--- src/rtl/sha256_msg_padder.sv ---
// SHA-256 message padder: packs a byte stream into 512-bit FIPS 180-4 blocks.
// Optional block counter output enabled by defining SHA256_PADDER_STATS_EN.
module sha256_msg_padder #(
  parameter int LEN_W = 64
`ifdef SHA256_PADDER_STATS_EN
  , parameter int CNT_W = 16
`endif
) (
  input  logic         Clk,
  input  logic         Reset,
  input  logic [7:0]   InData,
  input  logic         InValid,
  input  logic         InLast,
  input  logic         InEmpty,
  output logic         InReady,
  output logic [511:0] Chunk,
  output logic         ChunkValid,
  input  logic         ChunkReady,
  output logic         ChunkLast,
  output logic         MsgDone
`ifdef SHA256_PADDER_STATS_EN
  , output logic [CNT_W-1:0] BlockCnt
`endif
);

  typedef enum logic [1:0] {FILL, PAD, LEN, EMIT} state_e;

  state_e            state_q, state_d;
  state_e            ret_q, ret_d;
  logic [5:0]        ptr_q, ptr_d;
  logic [LEN_W-1:0]  bitlen_q, bitlen_d;
  logic [0:63][7:0]  buf_q, buf_d;
  logic              last_q, last_d;
  logic              done_q, done_d;
  logic [63:0]       len64;
  logic              hs;

  assign len64      = 64'(bitlen_q);
  assign hs         = (state_q == EMIT) && ChunkReady;
  assign InReady    = (state_q == FILL) && !Reset;
  assign Chunk      = buf_q;
  assign ChunkValid = (state_q == EMIT);
  assign ChunkLast  = last_q;
  assign MsgDone    = done_q;

  always_ff @(posedge Clk or posedge Reset) begin
    if (Reset) begin
      state_q  <= FILL;
      ret_q    <= FILL;
      ptr_q    <= '0;
      bitlen_q <= '0;
      buf_q    <= '0;
      last_q   <= 1'b0;
      done_q   <= 1'b0;
    end else begin
      state_q  <= state_d;
      ret_q    <= ret_d;
      ptr_q    <= ptr_d;
      bitlen_q <= bitlen_d;
      buf_q    <= buf_d;
      last_q   <= last_d;
      done_q   <= done_d;
    end
  end

  always_comb begin
    state_d  = state_q;
    ret_d    = ret_q;
    ptr_d    = ptr_q;
    bitlen_d = bitlen_q;
    buf_d    = buf_q;
    last_d   = last_q;
    done_d   = 1'b0;
    unique case (state_q)
      FILL: begin
        if (InValid) begin
          if (!InEmpty) begin
            buf_d[ptr_q] = InData;
            ptr_d        = ptr_q + 6'd1;
            bitlen_d     = bitlen_q + LEN_W'(8);
            if (ptr_q == 6'd63) begin
              state_d = EMIT;
              last_d  = 1'b0;
              ret_d   = InLast ? PAD : FILL;
              ptr_d   = '0;
            end else if (InLast) begin
              state_d = PAD;
            end
          end else if (InLast) begin
            state_d = PAD;
          end
        end
      end
      PAD: begin
        for (int i = 0; i < 64; i++) begin
          if (6'(i) == ptr_q)
            buf_d[i] = 8'h80;
          else if (6'(i) > ptr_q)
            buf_d[i] = 8'h00;
        end
        state_d = EMIT;
        // Length only fits if the 0x80 marker left bytes 56..63 free
        if (ptr_q <= 6'd55) begin
          buf_d[56:63] = len64;
          last_d       = 1'b1;
        end else begin
          last_d = 1'b0;
          ret_d  = LEN;
        end
      end
      LEN: begin
        buf_d        = '0;
        buf_d[56:63] = len64;
        last_d       = 1'b1;
        state_d      = EMIT;
      end
      EMIT: begin
        if (ChunkReady) begin
          ptr_d = '0;
          if (last_q) begin
            state_d  = FILL;
            bitlen_d = '0;
            done_d   = 1'b1;
          end else begin
            state_d = ret_q;
          end
        end
      end
      default: state_d = FILL;
    endcase
  end

`ifdef SHA256_PADDER_STATS_EN
  logic [CNT_W-1:0] cnt_q;

  assign BlockCnt = cnt_q;

  always_ff @(posedge Clk or posedge Reset) begin
    if (Reset)
      cnt_q <= '0;
    else if (hs) begin
      if (last_q)
        cnt_q <= '0;
      else if (cnt_q != {CNT_W{1'b1}})
        cnt_q <= cnt_q + 1'b1;
    end
  end
`endif

endmodule

--- config.mk ---
export PLATFORM = ihp-sg13g2
export DESIGN_NAME = sha256_msg_padder
export DESIGN_NICKNAME = d
export VERILOG_FILES = /design/src/rtl/sha256_msg_padder.sv
export SDC_FILE = /design/constraint.sdc
export NUM_CORES = 1
export LEC_CHECK = 0
export BUFFER_PORTS_ARGS = -buffer_cell sg13g2_buf_2
export CELL_PAD_IN_SITES_DETAIL_PLACEMENT = 0
export CELL_PAD_IN_SITES_GLOBAL_PLACEMENT = 2
export CORE_MARGIN = 20
export CORE_UTILIZATION = 41
export CTS_BUF_LIST = sg13g2_buf_4
export DETAILED_ROUTE_END_ITERATION = 12
export GPL_TIMING_DRIVEN = 1
export MAX_ROUTING_LAYER = Metal4
export PLACE_DENSITY = 0.95
export SLEW_MARGIN = 10
export SYNTH_ARGS = -nofsm -noshare
export SYNTH_HDL_FRONTEND = slang
export SYNTH_SLANG_ARGS = --single-unit
--- constraint.sdc ---
create_clock -name Clk -period 27.8 [get_ports Clk]
set_input_delay 2.78 -clock Clk [delete_from_list [all_inputs] [get_ports Clk]]
set_output_delay 2.78 -clock Clk [all_outputs]
set_load 0.01 [all_outputs]
==> run_results.csv, run 1 <==
group,metric,value,unit
logic_synthesis,synthTopCellsByCount,"dfrbpq_1 (585), o21ai_1 (432), nand2_1 (384)",
floorplan,die_w,383,um
worst_setup_path,crit_fanout,2,
job,maxCapViolations,0,
logic_synthesis,synth_top_cell_by_area,"dfrbpq_1",
grt,grt_max_degree,17,
placement,gp_congestion,0.738,
placement,place.port_buffers,529,
placement,placed_cells,3180,
min_path,min_path_type,"flip-flop to flip-flop",
logic_synthesis,synth_cells,2723,
timing,setup_viol,0,
grt,grt_use_total,16.6,%
routing,drc,0,
finish,fin_util,46.5,%
clocking,cts-root-buf,"buf_4",
worst_setup_path,crit_chain,"buf_2 -> nor2_1 -> buf_2",
pwr,power_density,40.2,nW/um2
timing,period_needed,5790,ps
routing,wl_metal2,69.7,mm
routing,wl,141,mm
logic_synthesis,ys_seq_area_share,59.4,%
routing,routedWlPerCell,41.6,um
floorplan,start_util,41.4,%
routing,first_iter_violations,1680,
clocking,htreeDepth,4,
finish,num-fill-cells,6882,
finish,diodes,0,
routing,drtPass1Iterations,6,
logic_synthesis,syn_area,48200,um2
worst_setup_path,crit_type,"input pin to output pin",
clocking,clock_latency,590,ps
finish,area_growth,12.5,%
clocking,path_clk_slew,50,ps
floorplan,die-height,383,um
grt,grt_pass1_wl,199,mm
clocking,cts_tree,"built",
worst_setup_path,required,25020,ps
logic_synthesis,yosysUniqueCellTypes,35,
outcome,status,"complete, but fails checks",
pwr,p_sw_share,30.2,%
pwr,p_leak,4150,nW
grt,grt_overflow_total,0,
timing,setup_tns,0,ps
grt,grtUsagemetal4,0.484,%
clocking,clock_path_buffers,3,
logic_synthesis,ys.flop_type,"dfrbpq_1",
timing,fanout_violations,1,
clocking,post_cts_resize_count,0,
placement,dp_hpwl,112,mm
worst_setup_path,crit_path_start_kind,"input pin",
grt,use_metal2,29.1,%
grt,metal3_usage,19.5,%
floorplan,io_pins,530,
logic_synthesis,avgSynthCellArea,17.7,um2
finish,fin_area,54300,um2
pwr,p_switching,0.000660,W
timing,fmax,173,MHz
routing,metal3WireLength,63.9,mm
logic_synthesis,synth.most_common_cell,"dfrbpq_1",
worst_setup_path,slowest_stage,"buf_2",
pwr,p_seq_share,55.8,%
floorplan,rows,90,
routing,num_vias,23061,
grt,grt_pass1_vias,23038,
routing,viasPerCell,6.82,
logic_synthesis,ys_ff_latch,585,
grt,antenna_found_initial,0,
finish,multi_input_area,16000,um2
clocking,cts_buffers,121,
clocking,cts.sinks,585,
timing,maxSlewHeadroom,49.9,%
worst_setup_path,cp_common_cell,"buf_2",
outcome,violations,"max-fanout violations",
worst_setup_path,worstPathArrival,3010,ps
placement,pre_cts_ws,22000,ps
floorplan,core-area,117000,um2
worst_setup_path,critPathMaxStageDelay,110,ps
worst_setup_path,critPathCaptureType,"output pin",
logic_synthesis,syn_nets,2737,
placement,placed_cell_area,51900,um2
pwr,p_clk_share,18.4,%
finish,fin_cells,3380,
finish,seq_area,28700,um2
clocking,post-cts-setup-buffers,0,
logic_synthesis,synth_top_area_share,59.4,%
routing,wl_metal4,7.11,mm
timing,slew_violations,0,
clocking,cts_hold_buffers,0,
floorplan,dieArea,147000,um2
logic_synthesis,ys_warn_count,1,
pwr,comb_power_share,25.9,%
timing,hold_viol_final,0,
grt,busiest_layer,"Metal2",
timing,worst_slew_pin_slew,1260,ps
pwr,internal_power,0.00152,W
pwr,vdd_drop_max,1040,uV
floorplan,tapCellCount,0,
finish,nets,3317,
timing,skew,26.8,ps
finish,final_layout_size_suffix_gt1_share,20.7,%
logic_synthesis,synth.area.top_cells,"dfrbpq_1 (59%), o21ai_1 (8.1%), nand2_1 (5.8%)",
timing,rsz0062_at_grt,"false",
timing,setup_ws,22010,ps
routing,antenna_left,0,
timing,fin_crit_sh,20.8,%
## power groups by stage
stage / Clock, W / Sequential (W) / Combinational, W
6_report: 0.000402 / 0.00122 / 0.000564
5_1_grt: 0.000431 / 0.00122 / 0.000613
4_1_cts: 0.000395 / 0.00122 / 0.000562
3_5_place_dp: 0 / 0.00123 / 0.000560
3_3_place_gp: 0 / 0.00123 / 0.000550
2_1_floorplan: 0 / 0.00127 / 0.000357
## path summary, 6_finish.rpt
kind                                        start                      to  slack (ps)  cells past startpoint
max                                         Reset                 InReady       22010                      3
min                        Chunk[143]$_DFFE_PP0P_  Chunk[143]$_DFFE_PP0P_         290                      2
max reg2reg                  ptr_q[1]$_DFFE_PP0P_   Chunk[93]$_DFFE_PP0P_       25340                      8
min reg2reg                Chunk[143]$_DFFE_PP0P_  Chunk[143]$_DFFE_PP0P_         290                      2
max in group asynchronous                   Reset  Chunk[227]$_DFFE_PP0P_       23420                      9
min in group asynchronous                   Reset   Chunk[10]$_DFFE_PP0P_        2570                      2
## worst max-delay path, delay by kind of cell
family	cells	cell delay, ps
buffers and inverters	2	170
and+or+nand+nor	1	60
## flip-flops by register name (all words and copies together) (netlist names)
name and count:
ret_q 2, state_q 2, MsgDone 1, bitlen_q 61, ptr_q 6, Chunk 512, ChunkLast 1
## per-layer routing
metal / share of wire (%) / vias up
Metal1: - / 10854
Metal2: 50 / 11365
Metal3: 45 / 842
Metal4: 5.1 / 0
Metal5: 0 / -
## stage by stage
step	power [W]	hold WS, ps
final	0.00218	288
after global routing	0.00226	304
after floorplan	0.00162	262
after detailed placement	0.00179	275
after global placement	0.00178	270
after CTS	0.00217	289
## layout make-up
class	count	share of cell area (%)
repair buffers	820	12.7
inverters	60	0.609
clock inverters	71	0.839
flip-flops and latches	585	52.8
clock buffers	129	3.45
multi-input cells	1715	29.6
## logic make-up (layout without fill, tap and decap cells)
| family | count (synthesis) | in the layout | share of synthesized area [%] |
|---|---|---|---|
| flip-flops | 585 | 585 | 59.4 |
| AO/OA/AOI/OAI | 679 | 679 | 13.7 |
| buffers and inverters | 423 | 1080 | 7.34 |
| XOR/XNOR | 31 | 31 | 0.933 |
| AND/OR/NAND/NOR | 935 | 935 | 16.0 |
| multiplexers | 70 | 70 | 2.63 |
## cell usage in the layout (no fill, tap or decap), types with 64 or more instances in the layout
master,count
a21o_1,64
o21ai_1,432
buf_1,291
dfrbpq_1,585
a21oi_1,77
buf_2,529
nor2_1,193
mux2_1,70
a22oi_1,97
inv_1,103
nor3_1,92
buf_4,129
nand3_1,102
nand2_1,384
(Power assumes the default switching activity.)
==> inputs of run 2 (changes only) <==
- CORE_UTILIZATION: 41 -> 34
- PLACE_DENSITY: 0.95 -> 0.89
- clock period: 27.8 -> 5 ns (I/O delays scaled with it)
==> run 2 against run 1 <==
Against the previous run:
- the run still ends with max-fanout violations unresolved
- critical path type is now flip-flop to flip-flop
- utilization down 7.6 points
- die area grew 18%
- via count fell by 2.9%
- total power grew to 5.6 times the previous value
- highest routed layer unchanged
- register-to-register slack worse by 23000 ps
- count of clock-buffer cells in the layout unchanged
- sequential cell count unchanged
- non-clock buffer count increased by 2
==> run_results.csv, run 2 (synthesized netlist as in run 1, its figures left out) <==
group,metric,value,unit
finish,seq_area,28700,um2
finish,area_growth,12.4,%
clocking,post-cts-setup-buffers,0,
worst_setup_path,r2r_cells,11,
job,maxCapViolations,0,
timing,skew,21.5,ps
timing,worst_slew_pin_slew,1120,ps
grt,grt_pass1_wl,200,mm
outcome,violations,"max-fanout violations",
finish,diodes,0,
outcome,status,"complete, but fails checks",
clocking,path_clk_slew,50,ps
timing,fin_crit_sh,54.4,%
routing,viasPerCell,6.64,
timing,rsz0062_at_grt,"false",
routing,first_iter_violations,1425,
pwr,internal_power,0.00845,W
routing,drtPass1Iterations,5,
grt,grt_use_total,14.4,%
pwr,comb_power_share,26.5,%
timing,hold_viol_final,0,
clocking,cts-root-buf,"buf_4",
min_path,min_path_type,"input pin to flip-flop",
finish,nets,3322,
worst_setup_path,crit_fanout,8,
pwr,p_leak,5570,nW
routing,num_vias,22383,
floorplan,tapCellCount,0,
clocking,post_cts_resize_count,0,
clocking,cts.sinks,585,
grt,antenna_found_initial,0,
timing,maxSlewHeadroom,55.3,%
worst_setup_path,crit_path_start_kind,"flip-flop",
floorplan,start_util,34.6,%
placement,dp_hpwl,115,mm
worst_setup_path,required,5420,ps
worst_setup_path,crit-reg2reg-capture,"Chunk[460]$_DFFE_PP0P_",
pwr,p_seq_share,55.5,%
timing,setup_tns,0,ps
routing,drc,0,
pwr,p_switching,0.00375,W
min_path,whs_path_depth,2,
clocking,cts_hold_buffers,0,
timing,slew_violations,0,
pwr,vdd_drop_max,9960,uV
clocking,clock_path_buffers,3,
worst_setup_path,ff2ff_setup_slack,2280,ps
placement,gp_congestion,0.679,
finish,largest_reg_flops,512,
finish,layout_commonest_cell,"dfrbpq_1",
finish,final_cell_mix,"dfrbpq_1 (585), buf_2 (530), o21ai_1 (432)",
routing,routedWlPerCell,43.2,um
floorplan,io_pins,530,
floorplan,rows,98,
floorplan,die-height,417,um
floorplan,die_w,417,um
finish,final_layout_size_suffix_gt1_share,20.7,%
timing,fanout_violations,1,
min_path,hp-start,"ChunkReady",
min_path,holdPathEnd,"state_q[1]$_DFFE_PP0P_",
grt,grt_pass1_vias,22750,
timing,fmax,368,MHz
grt,grt_overflow_total,0,
floorplan,core-area,139000,um2
routing,wl,146,mm
pwr,p_sw_share,30.7,%
clocking,clock_latency,550,ps
timing,holdWs,112,ps
grt,grt_max_degree,17,
clocking,htreeDepth,4,
placement,place.port_buffers,529,
timing,setup_viol,0,
clocking,cts_buffers,124,
worst_setup_path,critPathCaptureType,"flip-flop",
floorplan,dieArea,174000,um2
pwr,p_total,0.0122,W
worst_setup_path,worstPathArrival,3140,ps
pwr,p_clk_share,18.1,%
worst_setup_path,r2r_start,"state_q[1]$_DFFE_PP0P_",
finish,multi_input_area,16000,um2
clocking,cts_tree,"built",
pwr,power_density,225,nW/um2
routing,antenna_left,0,
worst_setup_path,crit_type,"flip-flop to flip-flop",
timing,period_needed,2720,ps
finish,num-fill-cells,8726,
## run 2: cell types whose count changed in the layout (fill, tap and decap cells not counted), sizes merged
cell,before,now
inv,131,120
buf,949,951
## run 2: metrics by stage
stage          utilization, %  cells  cell area (um2)  setup slack [ps]
3_5_place_dp             37.3   3182            52000              2280
4_1_cts                  38.9   3371            54200              2240
6_report                 38.9   3371            54200              2280
2_1_floorplan               -   2723            48200              1790
3_3_place_gp             37.3   3182            52000              2280
5_1_grt                  38.9   3371            54200              2030
## run 2: area by class of cell
| class | count | area share, % |
|---|---|---|
| clock inverters | 60 | 0.713 |
| clock buffers | 129 | 3.45 |
| flip-flops and latches | 585 | 52.9 |
| inverters | 60 | 0.619 |
| repair buffers | 822 | 12.8 |
| multi-input cells | 1715 | 29.6 |
## run 2: power groups by stage
stage	clock network [W]	logic (W)	registers (W)
after floorplan	0	0.00198	0.00689
after global placement	0	0.00322	0.00686
after detailed placement	0	0.00322	0.00685
after CTS	0.00220	0.00324	0.00677
after global routing	0.00239	0.00353	0.00678
final	0.00221	0.00323	0.00677
## run 2: how the worst max path moves through the flow
stage,startpoint,end,slack [ps],cells past startpoint
2_1_floorplan,Reset,ChunkLast$_DFFE_PP0P_,1790,1
5_1_grt,state_q[1]$_DFFE_PP0P_,Chunk[460]$_DFFE_PP0P_,2030,11
4_1_cts,state_q[1]$_DFFE_PP0P_,Chunk[460]$_DFFE_PP0P_,2240,11
3_5_place_dp,state_q[1]$_DFFE_PP0P_,Chunk[296]$_DFFE_PP0P_,2280,10
6_report,state_q[1]$_DFFE_PP0P_,Chunk[460]$_DFFE_PP0P_,2280,11
3_3_place_gp,state_q[1]$_DFFE_PP0P_,Chunk[460]$_DFFE_PP0P_,2280,11
## run 2: per-layer routing
| layer | wire, um | part of all wire [%] | track usage (%) |
|---|---|---|---|
| Metal2 | 73000 | 50 | 24.7 |
| Metal3 | 68200 | 47 | 17.7 |
| Metal4 | 4550 | 3.1 | 0.178 |
| Metal5 | 0 | 0 | - |
## run 2: worst max-delay path: stages, from the launching register on
cell	delay, ps
dfrbpq_1	250
buf_1	160
buf_1	180
xnor2_1	240
buf_1	180
buf_1	160
nand2_1	350
buf_1	300
buf_1	240
buf_1	260
nor3_1	150
a21o_1	100
==> inputs of run 3 (changes only) <==
- ABC_AREA: unset -> 1
- PLACE_DENSITY: 0.89 -> 0.91
- clock period: 5 -> 2.2 ns (I/O delays scaled with it)
==> run 3 against run 2 <==
Against the previous run:
- the flow still finishes with violations (max-fanout violations)
- first-iteration DRC count down 9.3%
- clock skew up 18 ps
- critical path depth up 2
- critical path type unchanged
- worst hold slack worse by 13 ps
- largest power group unchanged
- cell count up 9.9%
- via count up 2.5%
- synthesized cell count up 3.6%
==> run_results.csv, run 3 <==
group,metric,value,unit
timing,skew,39.9,ps
finish,final_cell_mix,"o21ai_1 (584), dfrbpq_1 (583), buf_2 (570)",
grt,grt_use_total,14.6,%
placement,gp_congestion,0.762,
routing,routedWlPerCell,38.3,um
timing,worst_slew_pin_slew,686,ps
logic_synthesis,ys_ff_latch,585,
finish,largest_reg_flops,512,
routing,wl_metal4,3.74,mm
min_path,hp-start,"InEmpty",
logic_synthesis,avgSynthCellArea,16.6,um2
outcome,violations,"max-fanout violations",
finish,num-fill-cells,8478,
placement,placed_cells,3489,
timing,period_needed,2020,ps
logic_synthesis,synth_cells,2822,
finish,nets,3641,
grt,grt_max_degree,17,
logic_synthesis,syn_area,46800,um2
outcome,status,"complete, but fails checks",
floorplan,die_w,411,um
min_path,whs_path_depth,6,
min_path,holdPathEnd,"state_q[1]$_DFFE_PP0P_",
finish,multi_input_area,14700,um2
placement,pre_cts_ws,96.9,ps
clocking,cts_buffers,120,
routing,metal3WireLength,68.0,mm
grt,grt_pass1_vias,23288,
pwr,vdd_drop_max,11200,uV
worst_setup_path,crit_fanout,8,
min_path,min_path_type,"input pin to flip-flop",
floorplan,rows,97,
routing,wl,142,mm
worst_setup_path,crit_type,"flip-flop to flip-flop",
timing,setup_ws,183,ps
routing,drc,0,
clocking,path_clk_slew,40,ps
timing,hold_viol_final,0,
timing,maxSlewHeadroom,72.6,%
clocking,clock_latency,560,ps
logic_synthesis,synthTopCellsByCount,"dfrbpq_1 (585), o21ai_1 (584), nand2_1 (529)",
logic_synthesis,ys.flop_type,"dfrbpq_1",
floorplan,die-height,411,um
worst_setup_path,required,2600,ps
clocking,cts.sinks,585,
logic_synthesis,ys_warn_count,1,
floorplan,core-area,136000,um2
grt,grt_overflow_total,0,
routing,wl_metal2,70.3,mm
routing,viasPerCell,6.19,
logic_synthesis,yosysUniqueCellTypes,26,
clocking,htreeDepth,4,
logic_synthesis,ys_seq_area_share,61.2,%
placement,place.port_buffers,529,
worst_setup_path,critPathCaptureType,"flip-flop",
finish,layout_commonest_cell,"o21ai_1",
routing,drtPass1Iterations,5,
finish,area_growth,18.2,%
finish,final_layout_size_suffix_gt1_share,21.2,%
clocking,clock_path_buffers,3,
job,maxCapViolations,0,
routing,num_vias,22946,
placement,dp_hpwl,114,mm
worst_setup_path,crit_path_start_kind,"flip-flop",
logic_synthesis,synth.most_common_cell,"dfrbpq_1",
worst_setup_path,worstPathArrival,2420,ps
floorplan,tapCellCount,0,
grt,antenna_found_initial,0,
timing,fin_crit_sh,91.7,%
routing,antenna_left,0,
finish,diodes,0,
logic_synthesis,synth_top_area_share,61.2,%
timing,setup_viol,0,
finish,fin_cells,3704,
floorplan,io_pins,530,
clocking,cts-root-buf,"buf_4",
worst_setup_path,r2r_start,"state_q[1]$_DFFE_PP0P_",
pwr,p_leak,5270,nW
floorplan,dieArea,169000,um2
finish,seq_area,28700,um2
timing,holdWs,99.5,ps
routing,first_iter_violations,1292,
logic_synthesis,synth.area.top_cells,"dfrbpq_1 (61%), o21ai_1 (11%), nand2_1 (8.2%)",
worst_setup_path,crit-reg2reg-capture,"Chunk[184]$_DFFE_PP0P_",
pwr,power_density,520,nW/um2
timing,fanout_violations,1,
clocking,cts_tree,"built",
logic_synthesis,synth_top_cell_by_area,"dfrbpq_1",
worst_setup_path,r2r_cells,13,
floorplan,start_util,34.5,%
timing,slew_violations,0,
grt,grt_pass1_wl,199,mm
timing,fmax,496,MHz
worst_setup_path,ff2ff_setup_slack,180,ps
timing,rsz0062_at_grt,"true",
logic_synthesis,syn_nets,2836,
## run 3: changes by cell type after synthesis, sizes merged, moves of 44 or more
cell / before / now
buf: 363 / 264
a21o: 64 / 17
nand2: 385 / 537
mux2: 70 / 0
o21ai: 432 / 584
inv: 60 / 259
nand3: 102 / 146
## run 3: kinds of logic (layout without fill, tap and decap cells)
| logic type | count (synthesis) | after routing | synth area share, % |
|---|---|---|---|
| buffers and inverters | 523 | 1405 | 7.55 |
| xor gates and xnor gates | 1 | 1 | 0.0310 |
| AOI/OAI and AO/OA | 742 | 742 | 14.8 |
| DFF | 585 | 585 | 61.2 |
| and+or+nand+nor | 971 | 971 | 16.3 |
## run 3: where the power goes
| group | total (W) | switching, W | internal (W) |
|---|---|---|---|
| registers | 0.0156 | 0.000338 | 0.0153 |
| clock network | 0.00504 | 0.00276 | 0.00227 |
| logic | 0.00812 | 0.00618 | 0.00194 |
## run 3: area by class of cell
type                       instances  area share (%)
clock inverter                    70           0.803
multi-input combinational       1714            26.5
sequential                       585            51.8
clock buffer                     129            3.38
timing repair buffer             947            14.9
inverter                         259            2.60
## run 3: worst max path at each step
stage,start,to
after floorplan,bitlen_q[5]$_DFFE_PP0P_,bitlen_q[48]$_DFFE_PP0P_
after global placement,state_q[0]$_DFFE_PP0P_,Chunk[251]$_DFFE_PP0P_
final,state_q[1]$_DFFE_PP0P_,Chunk[184]$_DFFE_PP0P_
after CTS,state_q[0]$_DFFE_PP0P_,Chunk[251]$_DFFE_PP0P_
after global routing,state_q[1]$_DFFE_PP0P_,Chunk[184]$_DFFE_PP0P_
after detailed placement,state_q[0]$_DFFE_PP0P_,Chunk[478]$_DFFE_PP0P_
## run 3: routing by layer
layer	global-route usage, %	share of wire (%)
Metal5	-	0
Metal4	0.128	2.6
Metal3	18.3	48
Metal2	24.4	49
## run 3: stage by stage
stage | total power, W | util [%] | setup TNS [ps] | instance area (um2)
final | 0.0288 | 40.7 | 0 | 55300
after global routing | 0.0301 | 40.7 | -43.3 | 55300
after CTS | 0.0287 | 40.6 | 0 | 55200
after detailed placement | 0.0239 | 38.8 | 0 | 52700
after global placement | 0.0239 | 38.8 | 0 | 52700
after floorplan | 0.0201 | - | 0 | 46800
## run 3: worst max-delay path, stage by stage, from the launching register on
cell      delay (ps)
dfrbpq_1         210
nor2_1           100
inv_1             50
a21oi_1           50
nor2_1           170
inv_1             80
buf_1            180
buf_1            190
nor2_1           160
nand2_1          170
nand2_1          170
buf_1            180
nand3_1          110
o21ai_1           60
## run 3: repair_timing
action	4_1_cts	5_1_grt
setup buffers	0	8
endpoints found under the hold margin	18	0
resized for setup	0	16
hold buffers	9	0
endpoints found under the setup margin	0	83
